$ cat src/rtl/cache_update_arbiter.sv
// cache_update_arbiter
//   Round-robin arbiter that funnels NUM_REQ cache update requesters onto a
//   single registered cache update port. While an AXI read is waiting for
//   the shared cache read port (rd_pending), at most MAX_BURST consecutive
//   update beats are granted before a one-cycle READ_SLOT gap is inserted
//   so the read can get through.
//
//   Optional feature macro: UPDATE_ARB_STATS_EN
//     defined   -> per-requester 16-bit saturating grant counters readable
//                  through stat_sel / stat_count
//     undefined -> no counters, stat_count is constant zero
//
//   state     | meaning
//   ----------+-------------------------------------------------------------
//   ARB       | normal round-robin arbitration, one grant per cycle possible
//   READ_SLOT | one-cycle gap with no grants, leaves cache port to the read

module cache_update_arbiter #(
    parameter int NUM_REQ   = 4,
    parameter int MAX_BURST = 8
) (
    input  logic                   clk,
    input  logic                   rst_n,
    input  logic [NUM_REQ-1:0]     req_valid,
    output logic [NUM_REQ-1:0]     req_ready,
    input  logic [NUM_REQ*32-1:0]  req_addr,
    input  logic [NUM_REQ*32-1:0]  req_data,
    input  logic                   rd_pending,
    output logic                   update_valid,
    output logic [31:0]            update_addr,
    output logic [31:0]            update_data,
    output logic [2:0]             grant_id,
    input  logic [2:0]             stat_sel,
    output logic [15:0]            stat_count
);

    typedef enum logic {
        ARB       = 1'b0,
        READ_SLOT = 1'b1
    } state_t;

    state_t      state;
    state_t      state_nxt;
    logic [2:0]  last_grant;
    logic [7:0]  burst_cnt;
    logic [7:0]  burst_nxt;
    logic [2:0]  winner;
    logic        found;
    logic        accept;
    logic [31:0] sel_addr;
    logic [31:0] sel_data;

    // Round-robin search: the valid requester closest after last_grant wins.
    // Offsets are scanned from farthest to nearest so the nearest one is the
    // last assignment and therefore takes priority.
    always_comb begin
        winner = '0;
        found  = 1'b0;
        for (int off = NUM_REQ; off >= 1; off--) begin
            for (int i = 0; i < NUM_REQ; i++) begin
                if (req_valid[i] && (((int'(last_grant) + off) % NUM_REQ) == i)) begin
                    winner = 3'(i);
                    found  = 1'b1;
                end
            end
        end
    end

    // One-hot ready and the winner's fields; ready is held low in reset and
    // during the read slot, and never looks at rd_pending.
    always_comb begin
        req_ready = '0;
        sel_addr  = '0;
        sel_data  = '0;
        for (int i = 0; i < NUM_REQ; i++) begin
            if (rst_n && (state == ARB) && found && (winner == 3'(i))) begin
                req_ready[i] = 1'b1;
                sel_addr     = req_addr[32*i +: 32];
                sel_data     = req_data[32*i +: 32];
            end
        end
    end

    assign accept = |req_ready;

    // Next-state and burst counter: a full burst under a pending read forces
    // one READ_SLOT cycle; rd_pending low always clears the count.
    always_comb begin
        state_nxt = state;
        burst_nxt = burst_cnt;
        case (state)
            ARB: begin
                if (!rd_pending) begin
                    burst_nxt = '0;
                end else if (accept) begin
                    if ((burst_cnt + 8'd1) == 8'(MAX_BURST)) begin
                        burst_nxt = '0;
                        state_nxt = READ_SLOT;
                    end else begin
                        burst_nxt = burst_cnt + 8'd1;
                    end
                end
            end
            READ_SLOT: begin
                state_nxt = ARB;
                if (!rd_pending) begin
                    burst_nxt = '0;
                end
            end
            default: begin
                state_nxt = ARB;
                burst_nxt = '0;
            end
        endcase
    end

    // State, burst count and round-robin pointer registers.
    always_ff @(posedge clk or negedge rst_n) begin
        if (!rst_n) begin
            state      <= ARB;
            burst_cnt  <= '0;
            last_grant <= 3'(NUM_REQ - 1);
        end else begin
            state     <= state_nxt;
            burst_cnt <= burst_nxt;
            if (accept) begin
                last_grant <= winner;
            end
        end
    end

    // Registered update port: strobe every accepted beat, hold fields otherwise.
    always_ff @(posedge clk or negedge rst_n) begin
        if (!rst_n) begin
            update_valid <= 1'b0;
            update_addr  <= '0;
            update_data  <= '0;
            grant_id     <= '0;
        end else begin
            update_valid <= accept;
            if (accept) begin
                update_addr <= sel_addr;
                update_data <= sel_data;
                grant_id    <= winner;
            end
        end
    end

`ifdef UPDATE_ARB_STATS_EN
    logic [15:0] stat_cnt [NUM_REQ];

    // Per-requester grant counters, saturating at all-ones.
    always_ff @(posedge clk or negedge rst_n) begin
        if (!rst_n) begin
            for (int i = 0; i < NUM_REQ; i++) begin
                stat_cnt[i] <= '0;
            end
        end else begin
            for (int i = 0; i < NUM_REQ; i++) begin
                if (req_ready[i] && (stat_cnt[i] != 16'hFFFF)) begin
                    stat_cnt[i] <= stat_cnt[i] + 16'd1;
                end
            end
        end
    end

    // Statistics read mux; selects beyond NUM_REQ read zero.
    always_comb begin
        stat_count = '0;
        for (int i = 0; i < NUM_REQ; i++) begin
            if (stat_sel == 3'(i)) begin
                stat_count = stat_cnt[i];
            end
        end
    end
`else
    // stat_sel is masked to zero so it stays referenced; output is always 0.
    assign stat_count = {13'd0, stat_sel & 3'b000};
`endif

endmodule

$ cat config.mk
export PLATFORM = asap7
export DESIGN_NAME = cache_update_arbiter
export DESIGN_NICKNAME = d
export VERILOG_FILES = /design/src/rtl/cache_update_arbiter.sv
export SDC_FILE = /design/constraint.sdc
export NUM_CORES = 1
export LEC_CHECK = 0
export ABC_AREA = 1
export BUFFER_PORTS_ARGS = -buffer_cell BUFx2_ASAP7_75t_R
export CORE_MARGIN = 1.5
export CORE_UTILIZATION = 25
export CORNER = BC
export CTS_BUF_LIST = BUFx8_ASAP7_75t_R
export DETAILED_ROUTE_END_ITERATION = 16
export HOLD_SLACK_MARGIN = 6.0
export PLACE_DENSITY = 0.56
export SLEW_MARGIN = 10
export SYNTH_ARGS = -nofsm -noshare
export SYNTH_HDL_FRONTEND = slang
export SYNTH_SLANG_ARGS = --single-unit
$ cat constraint.sdc
# times in ps, capacitances in fF
create_clock -name clk -period 644 [get_ports clk]
set_input_delay 64.4 -clock clk [delete_from_list [all_inputs] [get_ports clk]]
set_output_delay 64.4 -clock clk [all_outputs]
set_load 0.5 [all_outputs]
Word-level counts from Yosys, hierarchy flattened
Index checks and enable logic that the tools add are counted.
Storage, ports and cells
  bits in latches: 0
  word-level logic and storage cells: 120
  memory bits (read-only): 0
  register bits: 79
  output and inout port bits: 88
  input bits: 266
  bits in writable memories: 0
  memories kept: 0
Operators by class
  $lt $le $gt $ge: 0
  divide/modulo/power cells: 0
  reduce and logical (&&, ||, !) cells: 33
  $mul: 0
  $add $sub $neg: 5
  equality and inequality tests: 18
  multiplexer cells: 52
  bitwise logic cells: 5
  shift-type cells: 0
Operators by type and width (count)
  32-bit two-way mux: 8
  32-bit logical NOT: 4
  3-bit two-way mux: 13
  8-bit two-way mux: 4
  3-bit == test (second input constant): 8
  1-bit two-way mux: 24
  1-bit logical AND: 22
  3-bit by 2-bit == test with 1-bit output (second input constant): 6
  8-bit one-hot mux with 2 select lines: 1
  8-bit by 1-bit adder with 8-bit output (second input constant): 1
  8-bit by 4-bit == test with 1-bit output (second input constant): 1
  2-bit OR reduction: 4
  2-bit by 1-bit adder with 2-bit output (second input constant): 2
  2-bit adder (second input constant): 2
  1-bit AND (first input constant): 4
  4-bit OR reduction: 1
  3-bit by 1-bit == test with 1-bit output (second input constant): 1
  3-bit logical NOT: 1
  3-bit != test (second input constant): 1
  2-bit two-way mux: 1
  2-bit != test (second input constant): 1
  1-bit one-hot mux with 2 select lines: 1
  2-bit AND reduction: 1
  1-bit NOT: 1

Depth between registers and ports, before layout
Gate-level depths: netlist of the first run.
  word-level depth: 28
  gate-level depth with buffers: 16
  mapped depth without buffers: 13

Worst setup path before layout of the first run
No wires, ideal clock.
  kind: in2out
  from: input port req_valid[3]
  to: output port req_ready[2]
  buffers on the path: 2
  data arrival time: 250.7 ps
  path slack: 328.9 ps
  cell stages on the path: 11
  data required time: 579.6 ps
  cells stage by stage: INVx1 -> NOR2x1 -> AO21x1 -> OR2x2 -> OA21x2 -> NAND2x2 -> NOR2x2 -> INVx2 -> BUFx4f -> BUFx6f -> NOR2x1
On the way
  word-level cells in the longest chain between the ends: 17
  elaborated cells between the ends (all ways): 34
  classes of those cells: eq/ne: 1; mux: 27; reduce/logical: 6
Ends and longest elaborated chain
  from (decl): line 24  | input logic [NUM_REQ-1:0] req_valid,
  1-bit logical AND: line 61  | if (req_valid[i] && (((int'(last_grant) + off) % NUM_REQ) == i)) begin
  3-bit two-way mux / 1-bit two-way mux (equally long branches) (13 in a row): line 61
  3-bit by 2-bit == test with 1-bit output / 1-bit logical AND (equally long branches): line 76  | if (rst_n && (state == ARB) && found && (winner == 3'(i))) begin
  1-bit logical AND *: line 76
  1-bit two-way mux *: line 76
  to (decl): line 25  | output logic [NUM_REQ-1:0] req_ready,
Every way passes the cells marked *; elsewhere a longest branch is shown, timed or not.

Worst setup path in the final report of the first run
  from: register last_grant[1]
  to: output port req_ready[2]
On the way
  word-level cells in the longest chain between the ends: 24
  elaborated cells between the ends (all ways): 79
  classes of those cells: add/sub: 4; eq/ne: 13; mux: 32; bitwise: 4; reduce/logical: 26
Ends and longest elaborated chain
  from (decl): line 44  | logic [2:0] last_grant;
  from (signal assigned): line 122  | last_grant <= 3'(NUM_REQ - 1);
  from (signal assigned): line 127  | last_grant <= winner;
  2-bit by 1-bit adder with 2-bit output: line 61
  2-bit OR reduction (no line)
  1-bit AND (no line)
  32-bit logical NOT: line 61
  1-bit logical AND: line 61
  1-bit two-way mux (16 in a row): line 61
  1-bit logical AND: line 76
  1-bit logical AND *: line 76
  1-bit two-way mux *: line 76
Marked as above.

==> run summary, run 1 <==
### Run status
- **result of the run** finished clean

### Setup path
- **arrival time at the worst endpoint** 417 ps
- **Worst setup EP type** output pin
- **worst reg2reg path depth** 14
- **r2r endpoint** update_addr[17]
- **internal reg-to-reg setup slack** 202 ps
- **Req. time, crit path** 580 ps
- **Critical Path Source Type** flip-flop
- **worst r2r src** last_grant[0]
- **maximum fanout encountered on the critical timing path** 28
- **first element of the critical path** last_grant[1]
- **WS Path Type** flip-flop to output pin

### Run
- **number of max-capacitance violations reported** 0

### Pwr
- **power density of the placed cells** 11230 nW/um^2
- **switching power summed over all nets** 877.4 uW
- **clock group share of total power** 9.3%
- **Flop pwr share** 19.9%
- **fraction of power consumed by combinational cells** 70.8%
- **Worst IR Drop VDD** 0.003259 V
- **Sw Share** 52.16%
- **Leak** 0.06968 uW
- **internal power summed over all cells** 804.7 uW

### Clock network
- **Post-CTS Hold Fix Bufs** 0
- **Clock H-tree levels** 3
- **CTS max path bufs** 2
- **insertion delay to the later sink of the worst-skew pair** 44 ps
- **total CTS buffers** 9
- **clock slew at reported path FFs** 13 ps
- **TritonCTS clock tree** built
- **post-CTS setup-driven buffer insertion count** 0
- **clock sinks** 78
- **Root Buffer** BUFx8_ASAP7_75t_R
- **Resize count post-CTS** 0

### Timing
- **summed negative setup slack over all endpoints** 0 ps
- **final number of setup-violating endpoints** 0
- **Tightest Pin Transition** 242.0 ps
- **crit path time final** 481.6 ps
- **hold violation count in the final report** 0
- **Final Hold Slack** 42.09 ps
- **setup repair after global routing missed its margin** no
- **maximum clock frequency** 2.076 GHz
- **Slew Viols, Final** 0
- **post-route clock period utilization** 74.79%
- **final setup skew** 2.573 ps
- **remaining max-slew budget at the tightest pin** 24.37%

### Place
- **dpl hpwl** 2.652 mm
- **Port-buffer cells** 333
- **Final Wtd Congestion** 0.5520

### GRT
- **largest net degree at the start of global routing** 55
- **wire length of the first global-routing pass** 4.974 mm
- **number of global-route vias before repair** 9184
- **total global routing track utilization** 6.505%
- **overall overflow remaining after global route** 0

### Hold path
- **Min-Delay Path Depth** 3
- **worst hold endpoint** burst_cnt[1]
- **Min-Delay Path Class** primary input to flip-flop
- **hold path start** rd_pending

### Floorplan
- **Std-Cell Rows** 80
- **total die area** 617.2 um^2
- **Starting Density** 25.32%
- **width of the die** 24.84 um
- **Boundary Pins** 354
- **die height** 24.84 um
- **floorplan core area** 471.2 um^2

### Routing
- **mean number of vias per cell** 5.660
- **count of unresolved DRC violations after routing** 0
- **Initial DRC Count** 121
- **router iterations before antenna repair** 4
- **mean routed wirelength per cell** 2.050 um
- **final WL** 3.375 mm
- **count of nets left with antenna violations after detail routing** 0
- **total number of vias** 9317

### Final layout
- **signed area change from the synthesized netlist to the final layout** 25.59%
- **filler cell count** 2331
- **layout cell share with drive strength beyond 1** 26.31%
- **Diodes inserted** 0
- **net total in the final layout** 1747
- **most common library cell in the layout ignoring fill and taps** INVx1_ASAP7_75t_R
- **commonest cells after routing, fill and taps aside** INVx1_ASAP7_75t_R, BUFx2_ASAP7_75t_R, NOR2x1_ASAP7_75t_R, NOR3x1_ASAP7_75t_R

### Synthesis
- **proportion of register bits with asynchronous set or reset after synthesis** 100.0%
- **cell area after synthesis** 119.3 um^2
- **share of synthesized area occupied by flip-flops and latches** 24.79%
- **number of synthesized register bits** 78
- **Top FF cell, synth** DFFASRHQNx1_ASAP7_75t_R
- **largest area contributor in the synthesized netlist** DFFASRHQNx1_ASAP7_75t_R
- **largest cells by area after synthesis** DFFASRHQNx1_ASAP7_75t_R, NOR2x1_ASAP7_75t_R, NOR3x1_ASAP7_75t_R
- **gate count of the mapped netlist** 1099
- **YS warnings** 1
- **mean instance size in the synthesized netlist** 0.1085 um^2
- **top cell type's share of synthesized area** 24.79%
- **unique cell type count in the Yosys netlist** 33

cell usage after synthesis (4+ instances only):
library cell / number
AND2x2_ASAP7_75t_R: 8
NAND3x1_ASAP7_75t_R: 65
DFFASRHQNx1_ASAP7_75t_R: 78
BUFx4f_ASAP7_75t_R: 4
BUFx4_ASAP7_75t_R: 5
NOR2x1_ASAP7_75t_R: 269
AOI21x1_ASAP7_75t_R: 7
NOR3x1_ASAP7_75t_R: 129
INVx1_ASAP7_75t_R: 351
NAND2x1_ASAP7_75t_R: 71
BUFx3_ASAP7_75t_R: 9
BUFx2_ASAP7_75t_R: 39
BUFx6f_ASAP7_75t_R: 11
OA21x2_ASAP7_75t_R: 5
OAI21x1_ASAP7_75t_R: 9
AO21x1_ASAP7_75t_R: 8
AND3x1_ASAP7_75t_R: 6
metrics by stage:
step	cell area (um^2)	power (uW)	worst slack, ps	cells	utilization [%]
after floorplan	123.4	1347	328.9	1192	-
after global placement	147.5	1540	190.2	1630	31.30
after detailed placement	147.5	1544	193.1	1630	31.30
after CTS	149.8	1705	154.9	1646	31.79
after global routing	149.8	1764	137.4	1646	31.79
final	149.8	1682	162.4	1646	31.79
cell type report:
class | instances | area [um^2] | area share, %
Tie cell | 95 | 4.155 | 2.773
Sequential cell | 78 | 29.57 | 19.74
Timing Repair Buffer | 347 | 25.79 | 17.21
Tap cell | 160 | 4.666 | 3.114
Clock inverter | 5 | 0.3937 | 0.2627
Multi-Input combinational cell | 596 | 67.75 | 45.22
Clock buffer | 11 | 1.925 | 1.285
Inverter | 354 | 15.57 | 10.39
kinds of logic after synthesis:
logic type,count (synthesis),share of synthesized area [%]
buf+inv,423,18.35
simple gates,558,53.12
xor+xnor,3,0.4033
flops,78,24.79
other cells,2,0.07333
compound gates,35,3.275
state kept, by name, summed over array words and instances, names as in the netlist:
| signal | cells |
|---|---|
| update_valid | 1 |
| update_data | 32 |
| grant_id | 2 |
| last_grant | 2 |
| state | 1 |
| update_addr | 32 |
| burst_cnt | 8 |
power by group through the flow:
stage | clock (uW) | combinational, uW | sequential [uW]
5_1_grt | 168 | 1260 | 339
6_report | 157 | 1190 | 335
4_1_cts | 162 | 1210 | 335
3_3_place_gp | 0 | 1200 | 339
2_1_floorplan | 0 | 1020 | 327
3_5_place_dp | 0 | 1200 | 339
worst max-delay path, stage by stage, from the launching register on:
cell and delay [ps]:
DFFASRHQNx1_ASAP7_75t_R 75, INVx3_ASAP7_75t_R 17, NAND2x2_ASAP7_75t_R 14, NOR2x1_ASAP7_75t_R 20
AO21x1_ASAP7_75t_R 23, OR2x2_ASAP7_75t_R 18, OA21x2_ASAP7_75t_R 20, NAND2x2_ASAP7_75t_R 36
NOR2x2_ASAP7_75t_R 30, INVx2_ASAP7_75t_R 68, NOR2x1_ASAP7_75t_R 22, BUFx2_ASAP7_75t_R 20
layer usage:
layer / GRT usage [%] / wire length, um / vias up
M7: 0 / 0 / -
M6: 0 / 0 / 0
M5: 4.422 / 370 / 0
M4: 3.050 / 389 / 247
M3: 11.46 / 1380 / 569
M2: 13.44 / 1234 / 4707
M1: - / - / 3794
how the worst max path moves through the flow:
stage                               to  cells past startpoint  slack (ps)
after floorplan           req_ready[2]                     11         329
after global placement    req_ready[2]                      6         190
after detailed placement  req_ready[2]                      6         193
after CTS                 req_ready[2]                     11         155
after global routing      req_ready[2]                     11         137
final                     req_ready[2]                     11         162
Power figures use the tool's default switching activity.
==> run 2, diff against run 1 <==
- PLACE_DENSITY: 0.56 -> 0.58
- clock period: 644 -> 420 ps (I/O delays scaled with it)
==> run 2 against run 1 <==
Net effect: via count up 0.35%; first-iteration DRC count is 8.3% higher; count of clock-buffer cells in the layout is 1 lower; die area is the same; critical path depth stayed put; worst hold slack worse by 22 ps; wire length is 0.33% higher; combinational power increased by 60%; flip-flop and latch count did not move; non-clock buffer count grew 16; register-to-register slack worse by 130 ps; total power rose by 57%; critical endpoint is now req_ready[0].
==> run summary, run 2 (synthesis gave the netlist of run 1 again) <==
### Run status
- **result of the run** finished clean

### Setup path
- **arrival time at the worst endpoint** 347 ps, -70 ps
- **maximum fanout encountered on the critical timing path** 12, -57%
- **first element of the critical path** last_grant[1]
- **Req. time, crit path** 378 ps, -202 ps
- **WS Path Type** flip-flop to output pin
- **Critical Path Source Type** flip-flop
- **worst r2r src** last_grant[1]
- **Worst setup EP type** output pin

### Final layout
- **commonest cells after routing, fill and taps aside** INVx1_ASAP7_75t_R, BUFx2_ASAP7_75t_R, NOR2x1_ASAP7_75t_R, NOR3x1_ASAP7_75t_R
- **Sequential cell area** 29.57 um^2, unchanged
- **Diodes inserted** 0, unchanged
- **layout cell share with drive strength beyond 1** 26.98%, +0.67 points
- **net total in the final layout** 1763, +0.92%
- **most common library cell in the layout ignoring fill and taps** INVx1_ASAP7_75t_R
- **biggest regs** update_addr: 32 flops, update_data: 32 flops, burst_cnt: 8 flops
- **area occupied by multi-input gates** 67.75 um^2, unchanged
- **area of all placed cells without fillers** 151.7 um^2, +1.2%
- **final design utilization** 32.19%, +0.39 points
- **filler cell count** 2350, +0.82%
- **signed area change from the synthesized netlist to the final layout** 27.14%

### Routing
- **total number of vias** 9350, +0.35%
- **WL M2** 1.180 mm, -4.4%
- **count of nets left with antenna violations after detail routing** 0, unchanged
- **mean number of vias per cell** 5.629, -0.55%
- **Initial DRC Count** 131, +8.3%
- **final WL** 3.386 mm, +0.33%
- **mean routed wirelength per cell** 2.039 um, -0.58%
- **count of unresolved DRC violations after routing** 0, unchanged
- **M3 routed wirelength** 1.436 mm, +4.1%
- **wire length on M4** 428 um, +10%
- **router iterations before antenna repair** 4, unchanged

### Clock network
- **total CTS buffers** 9, unchanged
- **Post-CTS Hold Fix Bufs** 0, unchanged
- **post-CTS setup-driven buffer insertion count** 0, unchanged
- **Root Buffer** BUFx8_ASAP7_75t_R
- **insertion delay to the later sink of the worst-skew pair** 43 ps, about the same
- **CTS max path bufs** 2, unchanged
- **Resize count post-CTS** 0, unchanged
- **Clock H-tree levels** 3, unchanged
- **TritonCTS clock tree** built
- **clock slew at reported path FFs** 13 ps, about the same
- **clock sinks** 78, unchanged

### Timing
- **hold violation count in the final report** 0, unchanged
- **crit path time final** 389.4 ps
- **post-route clock period utilization** 92.71%
- **final setup skew** 2.354 ps, -0.2189 ps
- **summed negative setup slack over all endpoints** 0 ps, unchanged
- **final number of setup-violating endpoints** 0, unchanged
- **remaining max-slew budget at the tightest pin** 53.85%, +29 points
- **setup repair after global routing missed its margin** no
- **Tightest Pin Transition** 147.7 ps, -94.33 ps
- **Slew Viols, Final** 0, unchanged
- **maximum clock frequency** 2.568 GHz
- **worst-case setup margin in the final layout** 30.60 ps, -131.8 ps

### Place
- **setup slack at placement** 76.99 ps, -116.1 ps
- **dpl hpwl** 2.736 mm, +3.2%
- **Port-buffer cells** 333, unchanged
- **Final Wtd Congestion** 0.5557, +0.67%
- **instance area at placement** 149.6 um^2, +1.4%

### Run
- **number of max-capacitance violations reported** 0, unchanged

### Floorplan
- **die height** 24.84 um, unchanged
- **Starting Density** 25.32%, unchanged
- **Boundary Pins** 354, unchanged
- **width of the die** 24.84 um, unchanged
- **total die area** 617.2 um^2, unchanged
- **Std-Cell Rows** 80, unchanged
- **floorplan core area** 471.2 um^2, unchanged

### Pwr
- **power density of the placed cells** 17370 nW/um^2, +55%
- **Worst IR Drop VDD** 0.004568 V, +40%
- **Leak** 0.07199 uW, +3.3%

### GRT
- **largest net degree at the start of global routing** 42, -24%
- **wire length of the first global-routing pass** 5.052 mm, +1.6%
- **number of global-route vias before repair** 9342, +1.7%
- **total global routing track utilization** 6.575%, +0.070 points
- **overall overflow remaining after global route** 0, unchanged

### Hold path
- **Min-Delay Path Class** primary input to flip-flop
- **hold path start** rd_pending

==> run 2: cell count changes in the layout (fill, tap and decap cells not counted), sizes merged <==
cell	before	now
BUF	358	373
==> run 2: where the power goes <==
group | switching, uW | internal [uW]
logic | 1200 | 703
registers | 51.5 | 461
clock network | 111 | 112
==> run 2: area by class of cell <==
| class | count | share of cell area (%) |
|---|---|---|
| clock buffer | 10 | 1.154 |
| multi-input combinational | 596 | 44.67 |
| clock inverter | 5 | 0.2115 |
| inverter | 354 | 10.27 |
| sequential | 78 | 19.49 |
| tap | 160 | 3.076 |
| tie | 95 | 2.740 |
| timing repair buffer | 363 | 18.39 |
==> run 2: final timing paths <==
check	to	slack, ps	depth (start not counted)
worst max-delay path	req_ready[0]	31	11
worst max register to register	update_data[2]	71	13
min in group asynchronous	update_addr[31]	28	2
worst min register to register	burst_cnt[1]	45	1
max in group asynchronous	last_grant[1]	328	2
worst min-delay path	burst_cnt[1]	20	3
==> run 2: stage by stage <==
step                hold WS (ps)  total power (uW)  instances
floorplan                  16.21              2065       1192
global placement           43.92              2438       1646
detailed placement         45.73              2447       1646
CTS                        16.83              2678       1661
global route               18.73              2769       1661
finish                     20.37              2635       1661
==> run 2: worst max-delay path, stage by stage (launching register included) <==
cell and delay [ps]:
DFFASRHQNx1_ASAP7_75t_R 75, INVx3_ASAP7_75t_R 17, NAND2x2_ASAP7_75t_R 14, NOR2x1_ASAP7_75t_R 21
AO21x1_ASAP7_75t_R 24, OR2x2_ASAP7_75t_R 17, OA21x2_ASAP7_75t_R 20, AND3x1_ASAP7_75t_R 19
INVx2_ASAP7_75t_R 29, BUFx6f_ASAP7_75t_R 26, NOR2x1_ASAP7_75t_R 13, BUFx2_ASAP7_75t_R 18
==> run 2: per-layer routing <==
layer	part of all wire [%]	vias up	GRT usage, %
M1	-	3825	-
M2	35	4703	13.21
M3	42	577	11.98
M4	13	245	3.430
M5	10	0	3.998
M6	0	0	0
M7	0	-	0
==> run 3, diff against run 2 <==
- ABC_AREA: 1 -> not set
- CORE_UTILIZATION: 25 -> 27
- PLACE_DENSITY: 0.58 -> 0.63
==> run 3 against run 2 <==
Net effect: cell count down 25%; wire length down 3.8%; cell area down 17%; global-route usage up 1.3 points; first-iteration DRC count up 43%; critical path type unchanged; largest power group unchanged; highest routed layer unchanged.
==> run summary, run 3 <==
### Routing
- **mean routed wirelength per cell** 2.607 um, +28%
- **final WL** 3.259 mm, -3.8%
- **mean number of vias per cell** 6.945, +23%
- **Initial DRC Count** 187, +43%
- **highest metal used** M5
- **WL M2** 1.187 mm, +0.59%
- **wire length on M4** 443 um, +3.5%
- **M3 routed wirelength** 1.322 mm, -7.9%
- **count of unresolved DRC violations after routing** 0, unchanged
- **total number of vias** 8681, -7.2%
- **count of nets left with antenna violations after detail routing** 0, unchanged
- **router iterations before antenna repair** 4, unchanged

### Clock network
- **total CTS buffers** 9, unchanged
- **Root Buffer** BUFx8_ASAP7_75t_R
- **post-CTS setup-driven buffer insertion count** 0, unchanged
- **Post-CTS Hold Fix Bufs** 0, unchanged
- **TritonCTS clock tree** built
- **insertion delay to the later sink of the worst-skew pair** 42 ps, about the same
- **Resize count post-CTS** 0, unchanged
- **clock slew at reported path FFs** 14 ps, about the same
- **Clock H-tree levels** 3, unchanged
- **CTS max path bufs** 2, unchanged
- **clock sinks** 78, unchanged

### Synthesis
- **share of synthesized area occupied by flip-flops and latches** 30.67%, +5.9 points
- **Top FF cell, synth** DFFASRHQNx1_ASAP7_75t_R
- **cell area after synthesis** 96.40 um^2, -19%
- **mean instance size in the synthesized netlist** 0.1292 um^2, +19%
- **largest cells by area after synthesis** DFFASRHQNx1_ASAP7_75t_R, OA21x2_ASAP7_75t_R, OA31x2_ASAP7_75t_R
- **most instantiated library cell after synthesis** OA21x2_ASAP7_75t_R
- **number of synthesized register bits** 78, unchanged
- **largest area contributor in the synthesized netlist** DFFASRHQNx1_ASAP7_75t_R
- **gate count of the mapped netlist** 746, -32%
- **top cell type's share of synthesized area** 30.67%, +5.9 points
- **list of most frequent post-synthesis cells** OA21x2_ASAP7_75t_R, AND3x1_ASAP7_75t_R, BUFx2_ASAP7_75t_R
- **unique cell type count in the Yosys netlist** 32, -3.0%
- **YS warnings** 1, unchanged
- **proportion of register bits with asynchronous set or reset after synthesis** 100.0%, unchanged

### Setup path
- **Req. time, crit path** 378 ps, about the same
- **cell type of the slowest stage on the worst timing path** AND3x1_ASAP7_75t_R
- **crit-path cells** NAND2x1, AO32x1, AO21x1, BUFx3, AND3x1, AND2x2, BUFx2
- **Critical Path Source Type** flip-flop
- **WS Path Type** flip-flop to output pin
- **maximum fanout encountered on the critical timing path** 36, +24
- **slowest stage delay, CP** 62 ps, -12 ps
- **kind of cell adding the most delay to the critical path** simple AND/OR/NAND/NOR gates
- **arrival time at the worst endpoint** 293 ps, -54 ps
- **Worst setup EP type** output pin
- **buffer and inverter count on the worst path** 2, -2

### GRT
- **total global routing track utilization** 7.891%, +1.3 points
- **overall overflow remaining after global route** 0, unchanged
- **number of global-route vias before repair** 8065, -14%
- **wire length of the first global-routing pass** 4.729 mm, -6.4%
- **largest net degree at the start of global routing** 62, +48%

### Timing
- **setup repair after global routing missed its margin** no
- **hold violation count in the final report** 0, unchanged
- **Tightest Pin Transition** 139.3 ps, -8.430 ps
- **post-route clock period utilization** 79.88%, -13 points
- **crit path time final** 335.5 ps, -53.90 ps
- **Slew Viols, Final** 0, unchanged
- **final number of setup-violating endpoints** 0, unchanged
- **remaining max-slew budget at the tightest pin** 56.48%, +2.6 points
- **summed negative setup slack over all endpoints** 0 ps, unchanged
- **final setup skew** 2.142 ps, -0.2121 ps
- **maximum clock frequency** 2.981 GHz, +16%

### Final layout
- **Diodes inserted** 0, unchanged
- **Sequential cell area** 29.57 um^2, unchanged
- **signed area change from the synthesized netlist to the final layout** 30.14%
- **net total in the final layout** 1373, -22%
- **biggest regs** update_addr: 32 flops, update_data: 32 flops, burst_cnt: 8 flops
- **commonest cells after routing, fill and taps aside** BUFx2_ASAP7_75t_R, OA21x2_ASAP7_75t_R, AND3x1_ASAP7_75t_R, DFFASRHQNx1_ASAP7_75t_R, TIEHIx1_ASAP7_75t_R
- **area occupied by multi-input gates** 56.25 um^2, -17%
- **filler cell count** 1781, -24%
- **layout cell share with drive strength beyond 1** 57.91%, +31 points
- **most common library cell in the layout ignoring fill and taps** BUFx2_ASAP7_75t_R

### Pwr
- **internal power summed over all cells** 744.5 uW, -42%
- **switching power summed over all nets** 422.3 uW, -69%
- **Sw Share** 36.19%, -15 points
- **fraction of power consumed by combinational cells** 50.8%, -21 points
- **clock group share of total power** 19.2%, +11 points
- **Leak** 0.06528 uW, -9.3%
- **power density of the placed cells** 9301 nW/um^2, -46%
- **Worst IR Drop VDD** 0.002193 V, -52%
- **Flop pwr share** 30.0%, +10 points
- **power after layout** 1167 uW, -56%

### Floorplan
- **Starting Density** 27.46%, +2.1 points
- **Std-Cell Rows** 69, -14%
- **floorplan core area** 351.1 um^2, -25%
- **die height** 21.90 um, -12%
- **total die area** 479.4 um^2, -22%
- **width of the die** 21.90 um, -12%
- **Boundary Pins** 354, unchanged

### Place
- **dpl hpwl** 2.472 mm, -9.7%
- **Port-buffer cells** 333, unchanged
- **Final Wtd Congestion** 0.5533, -0.43%

### Hold path
- **Min-Delay Path Class** primary input to flip-flop

### Run
- **number of max-capacitance violations reported** 0, unchanged

### Run status
- **result of the run** finished clean

[run 3: path summary, 6_finish.rpt]
| check | from | endpoint | slack [ps] | cells after the start |
|---|---|---|---|---|
| setup / recovery | last_grant[0] | req_ready[0] | 85 | 7 |
| hold / removal | rd_pending | state | 17 | 2 |
| setup reg to reg | last_grant[0] | update_data[23] | 114 | 8 |
| hold reg to reg | grant_id[0] | grant_id[0] | 40 | 1 |
| max in group asynchronous | rst_n | last_grant[1] | 334 | 2 |
| min in group asynchronous | rst_n | update_data[2] | 22 | 2 |
[run 3: through the flow]
step	hold WS [ps]	area [um^2]	util [%]	instances	setup slack (ps)
2_1_floorplan	16.21	100.5	-	839	195.4
6_report	17.49	125.5	35.73	1250	84.51
3_3_place_gp	39.64	123.3	35.12	1234	105.4
3_5_place_dp	40.15	123.3	35.12	1234	105.2
5_1_grt	15.49	125.5	35.73	1250	63.58
4_1_cts	14.50	125.5	35.73	1250	75.76
[run 3: logic make-up after synthesis]
logic type,count (synthesis),synth area share (%)
simple gates,187,17.26
xor+xnor,3,0.4991
other cells,2,0.09074
buf+inv,168,11.10
flops,78,30.67
compound gates,308,40.38
[run 3: layout make-up]
| type | count | area share (%) |
|---|---|---|
| tap | 138 | 3.207 |
| inverter | 75 | 2.638 |
| timing repair buffer | 350 | 20.72 |
| clock inverter | 7 | 0.4648 |
| clock buffer | 9 | 1.255 |
| multi-input combinational | 498 | 44.83 |
| tie | 95 | 3.312 |
| sequential | 78 | 23.57 |
[run 3: power groups by stage]
stage,Clock (uW),Combinational (uW),Sequential (uW)
after floorplan,0,448,351
after global placement,0,592,355
after detailed placement,0,595,355
after CTS,230,596,350
after global routing,238,623,353
final,225,592,350
[run 3: per-layer routing]
metal / vias up / GRT usage [%]
M7: - / 0
M6: 0 / 0
M5: 0 / 4.571
M4: 229 / 4.736
M3: 637 / 13.55
M2: 4569 / 16.47
M1: 3246 / -
